[src/rtl/sevseg_scan_decoder.sv]
// Rebuilds the 16-bit hex value shown on a multiplexed, active-low seven-segment
// scan bus. Each digit is captured once its drive has settled, and a full frame is strobed out.
module sevseg_scan_decoder #(
   parameter int SETTLE_CYCLES  = 4,
   parameter int TIMEOUT_CYCLES = 65536
) (
   input  logic        CLK,
   input  logic        RST,
   input  logic [3:0]  ANODES,
   input  logic [7:0]  CATHODES,
   output logic [15:0] VALUE,
   output logic [3:0]  BLANK,
   output logic [3:0]  DP,
   output logic        VALID,
   output logic        ERR,
   output logic        STALE
);

   localparam int         TW   = $clog2(TIMEOUT_CYCLES + 1);
   localparam logic [7:0] SMAX = 8'(SETTLE_CYCLES);
   localparam logic [TW-1:0] TMAX = TW'(TIMEOUT_CYCLES);

   logic [11:0]      in_q, in_d;
   logic [7:0]       stab_q, stab_d;
   logic             dwell_q, dwell_d;
   logic [TW-1:0]    tout_q, tout_d;
   logic [3:0]       seen_q, seen_d;
   logic [3:0][3:0]  sh_nib_q, sh_nib_d;
   logic [3:0]       sh_blank_q, sh_blank_d;
   logic [3:0]       sh_dp_q, sh_dp_d;
   logic             ferr_q, ferr_d;
   logic [15:0]      value_q, value_d;
   logic [3:0]       blank_q, blank_d;
   logic [3:0]       dp_q, dp_d;
   logic             valid_q, valid_d;
   logic             err_q, err_d;
   logic             stale_q, stale_d;

   logic [3:0] an_q;
   logic [7:0] cat_q;
   logic       changed, capture, complete, timeout;
   logic [1:0] dig;
   logic [3:0] dec_nib;
   logic       dec_blank, dec_bad;

   assign an_q  = in_q[11:8];
   assign cat_q = in_q[7:0];

   // Index of the single low anode; only meaningful when capture is asserted.
   always_comb begin
      dig = 2'd0;
      for (int i = 0; i < 4; i++)
         if (!an_q[i]) dig = 2'(i);
   end

   always_comb begin
      dec_nib   = 4'h0;
      dec_blank = 1'b0;
      dec_bad   = 1'b0;
      case (cat_q[6:0])
         7'h40: dec_nib = 4'h0;
         7'h79: dec_nib = 4'h1;
         7'h24: dec_nib = 4'h2;
         7'h30: dec_nib = 4'h3;
         7'h19: dec_nib = 4'h4;
         7'h12: dec_nib = 4'h5;
         7'h02: dec_nib = 4'h6;
         7'h78: dec_nib = 4'h7;
         7'h00: dec_nib = 4'h8;
         7'h10: dec_nib = 4'h9;
         7'h08: dec_nib = 4'hA;
         7'h03: dec_nib = 4'hB;
         7'h46: dec_nib = 4'hC;
         7'h21: dec_nib = 4'hD;
         7'h06: dec_nib = 4'hE;
         7'h0E: dec_nib = 4'hF;
         7'h7F: dec_blank = 1'b1;
         default: dec_bad = 1'b1;
      endcase
   end

   always_comb begin
      in_d     = {ANODES, CATHODES};
      changed  = (in_d != in_q);
      stab_d   = changed ? 8'd0 : ((stab_q == SMAX) ? stab_q : stab_q + 8'd1);
      // Capture lands on the edge where the settle count is reached, using the held value.
      capture  = !changed && (stab_d == SMAX) && $onehot(~an_q) && !dwell_q;
      dwell_d  = changed ? 1'b0 : (dwell_q | capture);
      complete = (seen_q == 4'hF);

      tout_d   = capture ? '0 : ((tout_q == TMAX) ? tout_q : tout_q + TW'(1));
      timeout  = !capture && (tout_d == TMAX);

      seen_d     = seen_q;
      ferr_d     = ferr_q;
      sh_nib_d   = sh_nib_q;
      sh_blank_d = sh_blank_q;
      sh_dp_d    = sh_dp_q;
      if (complete || timeout) begin
         seen_d = 4'h0;
         ferr_d = 1'b0;
      end
      if (capture) begin
         seen_d[dig]     = 1'b1;
         sh_nib_d[dig]   = dec_nib;
         sh_blank_d[dig] = dec_blank;
         sh_dp_d[dig]    = ~cat_q[7];
         if (dec_bad) ferr_d = 1'b1;
      end

      value_d = value_q;
      blank_d = blank_q;
      dp_d    = dp_q;
      err_d   = err_q;
      valid_d = complete;
      stale_d = stale_q;
      if (complete) begin
         value_d = sh_nib_q;
         blank_d = sh_blank_q;
         dp_d    = sh_dp_q;
         err_d   = ferr_q;
         stale_d = 1'b0;
      end else if (timeout) begin
         stale_d = 1'b1;
      end
   end

   always_ff @(posedge CLK or posedge RST) begin
      if (RST) begin
         in_q       <= '0;
         stab_q     <= '0;
         dwell_q    <= 1'b0;
         tout_q     <= '0;
         seen_q     <= '0;
         sh_nib_q   <= '0;
         sh_blank_q <= '0;
         sh_dp_q    <= '0;
         ferr_q     <= 1'b0;
         value_q    <= 16'h0000;
         blank_q    <= 4'hF;
         dp_q       <= 4'h0;
         valid_q    <= 1'b0;
         err_q      <= 1'b0;
         stale_q    <= 1'b0;
      end else begin
         in_q       <= in_d;
         stab_q     <= stab_d;
         dwell_q    <= dwell_d;
         tout_q     <= tout_d;
         seen_q     <= seen_d;
         sh_nib_q   <= sh_nib_d;
         sh_blank_q <= sh_blank_d;
         sh_dp_q    <= sh_dp_d;
         ferr_q     <= ferr_d;
         value_q    <= value_d;
         blank_q    <= blank_d;
         dp_q       <= dp_d;
         valid_q    <= valid_d;
         err_q      <= err_d;
         stale_q    <= stale_d;
      end
   end

   assign VALUE = value_q;
   assign BLANK = blank_q;
   assign DP    = dp_q;
   assign VALID = valid_q;
   assign ERR   = err_q;
   assign STALE = stale_q;

endmodule

[config.mk]
export PLATFORM = ihp-sg13g2
export DESIGN_NAME = sevseg_scan_decoder
export DESIGN_NICKNAME = d
export VERILOG_FILES = /design/src/rtl/sevseg_scan_decoder.sv
export SDC_FILE = /design/constraint.sdc
export NUM_CORES = 1
export LEC_CHECK = 0
export BUFFER_PORTS_ARGS = -buffer_cell sg13g2_buf_4
export CAP_MARGIN = 15
export CORE_MARGIN = 20
export CORE_UTILIZATION = 50
export CTS_CLUSTER_DIAMETER = 60
export DETAILED_ROUTE_END_ITERATION = 16
export PLACE_DENSITY = 0.69
export REMOVE_ABC_BUFFERS = 1
export SLEW_MARGIN = 20
export SYNTH_ARGS = -nofsm -noshare
export SYNTH_HDL_FRONTEND = slang
export SYNTH_SLANG_ARGS = --single-unit
[constraint.sdc]
create_clock -name CLK -period 2.7 [get_ports CLK]
set_input_delay 0.675 -clock CLK [delete_from_list [all_inputs] [get_ports CLK]]
set_output_delay 0.675 -clock CLK [all_outputs]
set_load 0.02 [all_outputs]
==> implementation parameters, run 1 <==
Parameter                              Value

Timing
  Post-Route Skew    5.203 ps
  Number of max-slew violations in the final report    0
  Clock period minus final worst setup slack    1944 ps
  Hold_ws    283.4 ps
  Final-layout setup total negative slack    0 ps
  Final setup violation count    0
  Final Hold Fails    0
  Max Freq    0.5144 GHz
  Setup repair after global routing missed its margin    false
  Transition time at the pin with the least slew margin    375.5 ps
  Number of max-fanout violations in the final report    1
  Part of the cycle the worst path needs    0.7200
  Slew HR    0.8502

Floorplan
  Tap cell count    0
  Core Box Area    15210 sq um
  Die outline width    166.1 microns
  Row Count    32
  Die outline area    27570 sq um
  Number of top-level design ports    41
  Initial Util    0.5223
  Die Ht    166.1 microns

Global route
  Leftover overflow at the end of global routing    0
  Maximum number of pins on one net before global-route repair    17
  Global-route wire length before repair    19030 microns
  Number of global-route vias before repair    3004
  Number of antenna violations at the first check in global routing    0
  GRT Resource Usage Total    0.05894

Drt
  DR WL Metal4    98 microns
  Antenna violation net count after detailed routing    0
  Drt initial violations    128
  Detailed-routing wirelength on Metal2    6049 microns
  Via density per instance    6.242
  Metal3 Wirelength    5120 microns
  Total DRC errors in the routed layout    0
  Total wire length    11270 microns
  Avg WL per Cell    24.55 microns
  Initial DRT Pass Iterations    4
  Overall via count from detail_route    2865

Layout
  Post-route cell area    8983 sq um
  N_diodes    0
  Fill cell instance count of the final layout    781
  Share of cells above drive strength 1    0.1373
  Final Instance Count excl. Fillers    459
  Area grow syn2layout    13.06%
  Net count reported at finish    473

Clocking
  Max H-tree Level    4
  Post_cts resized    0
  Clock latency at the later pin of the worst-skew pair    340 ps
  Clk root buf    sg13g2_buf_4
  Number of buffers added by the clock tree synthesis step    17
  Clock input transition at the sequential cells of the worst setup and hold paths    30 ps
  Setup Fix Bufs, Post-CTS    0
  Number of buffers on the longest clock path    2
  Total number of clock tree sinks    94
  Clock tree from TritonCTS    done
  Cts-stage hold buffer count    0

Critical path
  Slowest cell on crit path    sg13g2_nand4_1
  Family of cells with the greatest summed delay on the critical path    simple AND/OR/NAND/NOR gates
  RR Startpoint    stab_q[0]
  Stage delay of the slowest cell on the critical path    310 ps
  Critical path peak fanout    6
  Critical path required time    2920 ps
  Critical path launch point    CATHODES[1]
  Critical setup path kind    in2reg
  Data arrival time of the critical path    2160 ps
  Ordered list of cells on the worst path    buf_4, xnor2_1, nand4_1, nor4_2, nand4_1, buf_1, nand2b_1, mux2_1
  Kind of start point of the critical path    primary input
  Number of buffers and inverters on the critical path    2
  Most common cell on crit path    sg13g2_nand4_1
  Nature of the critical path endpoint    flip-flop

Placed design
  Total of buffers placed on input and output ports    40
  Area of placed instances    8580 sq um
  Inst Count DP    440
  Routability congestion estimate from global placement    0.4998
  Final HPWL DP    8513 microns

Power and ir drop
  Static leakage    443.1 nW
  Maximum vdd drop    0.01238 V
  Total power    2.743 mW
  Total power density per cell area    305.4 nW/um^2

Logic synthesis
  Synth unique cells    33
  Ys Warns    1
  Fraction of the yosys area taken by sequential cells    0.5796
  Synth Area per Inst    20.48 sq um
  Most used flip-flop cell after synthesis    sg13g2_dfrbpq_1
  Post-synthesis instance total    388
  Flip-flop and latch count after synthesis    94
  Post-Synthesis Cell Area    7945 sq um

Min path
  Origin of the worst min-delay path    sh_blank_q[2]
  Min-Delay Path Class    reg2reg

Outcome
  Violated checks    max-fanout violations
  Outcome    complete, but fails checks

Job
  Max_cap viols    0
## routing by layer
metal / up-vias / track usage / part of all wire
Metal5: - / 0 / 0
Metal2: 1278 / 0.1481 / 0.54
Metal1: 1560 / - / -
Metal3: 27 / 0.09395 / 0.45
Metal4: 0 / 0 / 0.0087
## Yosys cell counts (all sizes together) (11+ instances only)
library cell | count | area, sq um
o21ai | 13 | 117.9
nor2b | 11 | 99.79
nor2 | 29 | 210.5
mux2 | 48 | 870.9
buf | 19 | 172.4
nor3 | 11 | 114.3
nand2 | 23 | 166.9
inv | 15 | 81.65
xnor2 | 26 | 377.4
xor2 | 14 | 203.2
nand4 | 18 | 196.0
nand3 | 12 | 108.9
dfrbpq | 94 | 4605
## cell families after synthesis
logic type	share of synthesized area
flops	0.5796
mux	0.1096
buf+inv	0.03197
compound gates	0.03333
simple gates	0.1724
xor+xnor	0.07308
## final timing paths
check	cells after the start	end	slack, ps
hold reg to reg	1	BLANK[2]	280
max in group asynchronous	5	DP[1]	1360
setup / recovery	8	sh_nib_q[15]	760
hold / removal	1	BLANK[2]	280
setup reg to reg	7	sh_nib_q[15]	850
min in group asynchronous	2	tout_q[15]	690
## sequential cells by signal, indices dropped and copies added (netlist names)
register    count
tout_q         17
VALUE          16
sh_nib_q       16
in_q           12
stab_q          8
BLANK           4
DP              4
seen_q          4
sh_blank_q      4
sh_dp_q         4
ERR             1
STALE           1
VALID           1
dwell_q         1
ferr_q          1
## where the power goes
part	internal, mW	switching [mW]	total [mW]
Sequential	1.87	0.0109	1.88
Clock	0.449	0.323	0.772
Combinational	0.0372	0.0498	0.0871
## final cells by class
| type | count | area [sq um] | share of cell area |
|---|---|---|---|
| clock inverter | 2 | 10.89 | 0.001212 |
| sequential | 94 | 4605 | 0.5126 |
| timing repair buffer | 71 | 807.4 | 0.08988 |
| inverter | 15 | 81.65 | 0.009089 |
| clock buffer | 17 | 391.9 | 0.04363 |
| multi-input combinational | 260 | 3086 | 0.3436 |
## layout by cell type, fill, tap and decap left out, types with 9 or more instances in the layout
master,netlist,layout
sg13g2_nor2_1,29,29
sg13g2_nand4_1,18,18
sg13g2_buf_4,2,41
sg13g2_xor2_1,14,14
sg13g2_xnor2_1,26,26
sg13g2_mux2_1,48,48
sg13g2_nor3_1,9,9
sg13g2_buf_8,1,16
sg13g2_nand2_1,23,23
sg13g2_o21ai_1,13,13
sg13g2_dfrbpq_1,94,94
sg13g2_inv_1,15,17
sg13g2_buf_1,14,30
sg13g2_nor2b_1,11,11
sg13g2_nand2b_1,9,9
sg13g2_nand3_1,12,12
## through the flow
step | util | worst slack, ps
after CTS | 0.5905 | 762.8
after detailed placement | 0.5641 | 405.2
after global routing | 0.5905 | 661.8
after floorplan | - | 195.6
after global placement | 0.5641 | 479.7
final | 0.5905 | 756.0
No activity file was read; power rests on OpenSTA's default activity.
==> inputs of run 2 (changes only) <==
--- a/config.mk
+++ b/config.mk
@@ -11,7 +11,7 @@
 export CORE_UTILIZATION = 50
 export CTS_CLUSTER_DIAMETER = 60
 export DETAILED_ROUTE_END_ITERATION = 16
-export PLACE_DENSITY = 0.69
+export PLACE_DENSITY = 0.72
 export REMOVE_ABC_BUFFERS = 1
 export SLEW_MARGIN = 20
 export SYNTH_ARGS = -nofsm -noshare
==> constraint.sdc (replaced) <==
create_clock -name CLK -period 1.6 [get_ports CLK]
set_input_delay 0.4 -clock CLK [delete_from_list [all_inputs] [get_ports CLK]]
set_output_delay 0.4 -clock CLK [all_outputs]
set_load 0.02 [all_outputs]
==> run 2 against run 1 <==
  * The run still ends with max-fanout violations unresolved
  * Register-to-register slack got worse by 720 ps
  * Cell count grew 6.8%
  * Total power is 69% higher
  * Sequential cell count stayed put
  * Wire length rose by 5.6%
  * Global-route usage increased by 0.26 points
  * Die area is the same
==> implementation parameters, run 2 (synthesis gave the netlist of run 1 again) <==
Parameter                              Value

Layout
  Net count reported at finish    504
  Area grow syn2layout    17.31%
  Register with the highest flop count    tout_q
  Leading cell type in the layout, fill and taps excluded    sg13g2_dfrbpq_1
  Most used cells in the layout excluding fill and tap cells    91 x sg13g2_dfrbpq_1, 48 x sg13g2_mux2_1, 46 x sg13g2_buf_1, 45 x sg13g2_buf_4, 29 x sg13g2_nor2_1
  Share of cells above drive strength 1    0.1653
  Number of flip-flops in the largest register    17
  Post-route cell area    9321 sq um
  N_diodes    0

Timing
  Part of the cycle the worst path needs    0.9218
  Final-layout setup total negative slack    0 ps
  Clock period minus final worst setup slack    1475 ps
  Number of max-fanout violations in the final report    1
  PnR worst setup slack    125.1 ps
  Hold_ws    159.5 ps
  Number of max-slew violations in the final report    0
  Setup repair after global routing missed its margin    false
  Slew HR    0.8252
  Post-Route Skew    6.593 ps
  Final setup violation count    0
  Final Hold Fails    0
  Transition time at the pin with the least slew margin    438.2 ps
  Max Freq    0.6780 GHz

Clocking
  Clock tree from TritonCTS    done
  Total number of clock tree sinks    94
  Number of buffers on the longest clock path    2
  Clk root buf    sg13g2_buf_4
  Max H-tree Level    4
  Clock input transition at the sequential cells of the worst setup and hold paths    40 ps
  Number of buffers added by the clock tree synthesis step    17
  Clock latency at the later pin of the worst-skew pair    330 ps

Critical path
  Data arrival time of the critical path    1690 ps
  Family of cells with the greatest summed delay on the critical path    simple AND/OR/NAND/NOR gates
  Nature of the critical path endpoint    flip-flop
  Critical path required time    1810 ps
  Kind of start point of the critical path    flip-flop
  Number of buffers and inverters on the critical path    2
  Ordered list of cells on the worst path    xnor2_1, nand4_1, nor4_2, nand4_1, buf_4, or3_1, buf_4, mux2_1
  Slowest cell on crit path    sg13g2_dfrbpq_1
  Stage delay of the slowest cell on the critical path    240 ps
  Critical setup path kind    reg2reg
  Critical path peak fanout    6

Global route
  Maximum number of pins on one net before global-route repair    17
  Number of antenna violations at the first check in global routing    0
  Number of global-route vias before repair    3207
  Leftover overflow at the end of global routing    0
  Global-route wire length before repair    19900 microns
  GRT Resource Usage Total    0.06155

Placed design
  Total of buffers placed on input and output ports    40
  Worst setup timing slack at the placement stage    -99.48 ps
  Area of placed instances    8874 sq um
  Routability congestion estimate from global placement    0.4957
  Final HPWL DP    9328 microns

Floorplan
  Tap cell count    0
  Die Ht    166.1 microns
  Initial Util    0.5223
  Die outline area    27570 sq um
  Die outline width    166.1 microns
  Row Count    32
  Number of top-level design ports    41
  Core Box Area    15210 sq um

Power and ir drop
  Switching pwr    0.6512 mW
  Static leakage    430.9 nW
  Switching share of power    0.1403
  Maximum vdd drop    0.01067 V
  Total power density per cell area    498.0 nW/um^2
  Cell-internal power    3.990 mW
  Combinational share of power    0.035
  Clk pwr share    0.281
  Share of total power in sequential cells    0.684

Drt
  Antenna violation net count after detailed routing    0
  Total wire length    11900 microns
  Via density per instance    6.135
  Avg WL per Cell    24.28 microns
  Metal3 Wirelength    5295 microns
  Overall via count from detail_route    3006
  Total DRC errors in the routed layout    0
  DR WL Metal4    339 microns
  Drt initial violations    144
  Initial DRT Pass Iterations    4
  Detailed-routing wirelength on Metal2    6261 microns

Min path
  Min-Delay Path Class    in2reg

Outcome
  Outcome    complete, but fails checks
  Violated checks    max-fanout violations

Job
  Max_cap viols    0
## run 2: cell type report
| cell class | instances | area, sq um |
|---|---|---|
| Clock buffer | 17 | 391.9 |
| Inverter | 15 | 81.65 |
| Multi-Input combinational cell | 260 | 3086 |
| Timing Repair Buffer | 102 | 1139 |
| Clock inverter | 2 | 10.89 |
| Fill cell | 756 | 5891 |
| Sequential cell | 94 | 4610 |
## run 2: power by group through the flow
stage / Combinational [mW] / Clock [mW] / Sequential, mW
after CTS: 0.165 / 1.33 / 3.17
after global routing: 0.181 / 1.42 / 3.17
after floorplan: 0.0872 / 0 / 3.22
after global placement: 0.160 / 0 / 3.21
after detailed placement: 0.164 / 0 / 3.21
final: 0.163 / 1.30 / 3.18
## run 2: path summary, 6_finish.rpt
kind,end,startpoint,cells after the start,slack [ps]
worst max-delay path,sh_nib_q[7],in_q[3],8,130
worst min-delay path,in_q[10],ANODES[2],1,160
worst max register to register,sh_nib_q[7],in_q[3],8,130
worst min register to register,BLANK[2],BLANK[2],2,280
max in group asynchronous,VALUE[8],RST,4,780
min in group asynchronous,seen_q[3],RST,3,510
## run 2: worst register-to-register path, delay by kind of cell (launching register included)
kind	cells	stage delay, ps
xor gates and xnor gates	1	120
muxes	1	140
buffers and inverters	2	220
DFF	1	240
and+or+nand+nor	4	640
## run 2: metrics by stage
stage	instances	power, mW	utilization
floorplan	369	3.311	-
global placement	467	3.366	0.5834
detailed placement	467	3.371	0.5834
CTS	486	4.672	0.6099
global route	490	4.773	0.6127
finish	490	4.641	0.6127
## run 2: metal layers
metal | part of all wire | track usage
Metal3 | 0.45 | 0.09916
Metal4 | 0.028 | 0
Metal2 | 0.53 | 0.1533
Metal5 | 0 | 0
## run 2: timing repair
action / in CTS / in global routing
hold buffers: 0 / 0
endpoints found under the setup margin: 0 / 6
setup buffers: 0 / 4
resized for setup: 0 / 3
==> inputs of run 3 (changes only) <==
--- a/config.mk
+++ b/config.mk
@@ -6,11 +6,12 @@
 export NUM_CORES = 1
 export LEC_CHECK = 0
 export BUFFER_PORTS_ARGS = -buffer_cell sg13g2_buf_4
-export CAP_MARGIN = 15
+export CAP_MARGIN = 20
 export CORE_MARGIN = 20
 export CORE_UTILIZATION = 50
 export CTS_CLUSTER_DIAMETER = 60
 export DETAILED_ROUTE_END_ITERATION = 16
+export HOLD_SLACK_MARGIN = 0.12
 export PLACE_DENSITY = 0.72
 export REMOVE_ABC_BUFFERS = 1
 export SLEW_MARGIN = 20
==> constraint.sdc (replaced) <==
create_clock -name CLK -period 1.6 [get_ports CLK]
set_input_delay 0.08 -clock CLK [delete_from_list [all_inputs] [get_ports CLK]]
set_output_delay 0.08 -clock CLK [all_outputs]
set_load 0.02 [all_outputs]
==> run 3 against run 2 <==
  * The run still ends with max-fanout violations unresolved
  * Count of clock-buffer cells in the layout unchanged
  * Die area unchanged
  * Sequential power is essentially flat
  * Critical path depth shrank 1
  * Sequential share of layout area shrank 0.75 points
  * Via count grew 1.9%
  * Sequential cell count is the same
  * Final area grew 1.6%
  * Global-route usage down 0.19 points
  * Largest power group unchanged
  * Highest routed layer is now Metal5
==> implementation parameters, run 3 (synthesis gave the netlist of run 1 again) <==
Parameter                              Value

Layout
  Leading cell type in the layout, fill and taps excluded    sg13g2_dfrbpq_1
  Number of flip-flops in the largest register    17
  Post-route cell area    9471 sq um
  Area grow syn2layout    19.21%
  Core utilization of the finished layout    0.6226
  Net count reported at finish    515
  Share of cells above drive strength 1    0.1557
  Flip-flop and latch area    4614 sq um
  Register with the highest flop count    tout_q
  Area of the multi-input gates    3117 sq um
  Most used cells in the layout excluding fill and tap cells    89 x sg13g2_dfrbpq_1, 54 x sg13g2_buf_1, 48 x sg13g2_mux2_1, 44 x sg13g2_buf_4, 29 x sg13g2_nor2_1
  Final Instance Count excl. Fillers    501
  N_diodes    0
  Fill cell instance count of the final layout    727

Timing
  Transition time at the pin with the least slew margin    259.0 ps
  Slew HR    0.8967
  Final-layout setup total negative slack    0 ps
  Final Hold Fails    0
  Post-Route Skew    9.532 ps
  Part of the cycle the worst path needs    0.9373
  PnR worst setup slack    100.3 ps
  Final setup violation count    0
  Max Freq    0.6668 GHz
  Hold_ws    212.6 ps
  Number of max-slew violations in the final report    0
  Number of max-fanout violations in the final report    1
  Clock period minus final worst setup slack    1500 ps

Power and ir drop
  Static leakage    427.0 nW
  Clk pwr share    0.281
  Cell-internal power    4.006 mW
  Switching pwr    0.6624 mW
  Total power density per cell area    493.0 nW/um^2
  Share of total power in sequential cells    0.680
  Combinational share of power    0.039
  Total power    4.669 mW
  Maximum vdd drop    0.006414 V
  Switching share of power    0.1419

Critical path
  Data arrival time of the critical path    1710 ps
  Nature of the critical path endpoint    flip-flop
  RR Startpoint    tout_q[1]
  Kind of start point of the critical path    flip-flop
  Critical setup path kind    reg2reg
  Slowest cell on crit path    sg13g2_dfrbpq_1
  Critical path required time    1810 ps
  Register-to-Register Setup Slack    100 ps
  Worst Reg2Reg Path Length in Cells    7
  Endpoint of the most critical register-to-register path    seen_q[0]
  Ordered list of cells on the worst path    nand4_1, buf_1, nor3_2, mux2_1, a221oi_1, and3_2, o21ai_1
  Stage delay of the slowest cell on the critical path    240 ps
  Critical path peak fanout    6

Placed design
  Routability congestion estimate from global placement    0.5042
  Area of placed instances    8729 sq um
  Final HPWL DP    8821 microns
  Inst Count DP    458
  Worst setup timing slack at the placement stage    39.27 ps
  Total of buffers placed on input and output ports    40

Floorplan
  Core Box Area    15210 sq um
  Tap cell count    0
  Row Count    32
  Initial Util    0.5223
  Number of top-level design ports    41
  Die outline area    27570 sq um
  Die outline width    166.1 microns
  Die Ht    166.1 microns

Drt
  Overall via count from detail_route    3063
  Drt initial violations    129
  DR WL Metal4    153 microns
  Antenna violation net count after detailed routing    0
  Metal3 Wirelength    5264 microns
  Via density per instance    6.114
  Total wire length    11880 microns
  Avg WL per Cell    23.72 microns
  Total DRC errors in the routed layout    0
  Detailed-routing wirelength on Metal2    6457 microns
  Initial DRT Pass Iterations    4

Clocking
  Total number of clock tree sinks    94
  Clock tree from TritonCTS    done
  Clock input transition at the sequential cells of the worst setup and hold paths    30 ps
  Clock latency at the later pin of the worst-skew pair    340 ps
  Max H-tree Level    4
  Number of buffers added by the clock tree synthesis step    17
  Number of buffers on the longest clock path    2
  Clk root buf    sg13g2_buf_4

Global route
  Maximum number of pins on one net before global-route repair    17
  Leftover overflow at the end of global routing    0
  Number of global-route vias before repair    3115
  Global-route wire length before repair    19270 microns
  GRT Resource Usage Total    0.05965
  Number of antenna violations at the first check in global routing    0

Outcome
  Outcome    complete, but fails checks
  Violated checks    max-fanout violations

Min path
  Min-Delay Path Class    in2reg
  Cells on Worst Hold Path    2
  Worst Hold End    in_q[9]
  Origin of the worst min-delay path    ANODES[1]

Job
  Max_cap viols    0
-- run 3: how the worst max path moves through the flow --
stage	start	to	slack [ps]	cells past startpoint
floorplan	RST	BLANK[0]	-310	1
CTS	tout_q[0]	seen_q[3]	10	6
global placement	tout_q[0]	ferr_q	40	6
finish	tout_q[1]	seen_q[0]	100	7
global route	tout_q[1]	seen_q[3]	-30	7
detailed placement	tout_q[0]	seen_q[0]	40	6
-- run 3: area by class of cell --
cell class	count	area share
Sequential cell	94	0.4872
Multi-Input combinational cell	260	0.3291
Timing Repair Buffer	113	0.1326
Clock buffer	17	0.04138
Inverter	15	0.008621
Clock inverter	2	0.001149
-- run 3: worst max-delay path, delay by kind of cell, from the launching register on --
family / cells / cell delay [ps]
compound gates: 2 / 220
buf+inv: 1 / 150
flops: 1 / 240
mux: 1 / 200
simple gates: 3 / 560
-- run 3: timing repair --
action,CTS,global route
hold endpoints to repair,14,0
resized for setup,0,11
endpoints found under the setup margin,0,30
hold buffers,13,0
setup buffers,0,11
-- run 3: power by group through the flow --
stage | Sequential, mW | Clock (mW) | Combinational, mW
after detailed placement | 3.21 | 0 | 0.161
after floorplan | 3.22 | 0 | 0.0872
final | 3.17 | 1.31 | 0.183
after global routing | 3.17 | 1.43 | 0.203
after global placement | 3.21 | 0 | 0.159
after CTS | 3.17 | 1.34 | 0.181
-- run 3: per-layer routing --
metal   global-route usage  vias up  part of all wire
Metal1                   -     1650                 -
Metal2              0.1522     1363              0.54
Metal3             0.09333       48              0.44
Metal4                   0        2             0.013
Metal5                   0        -           0.00067
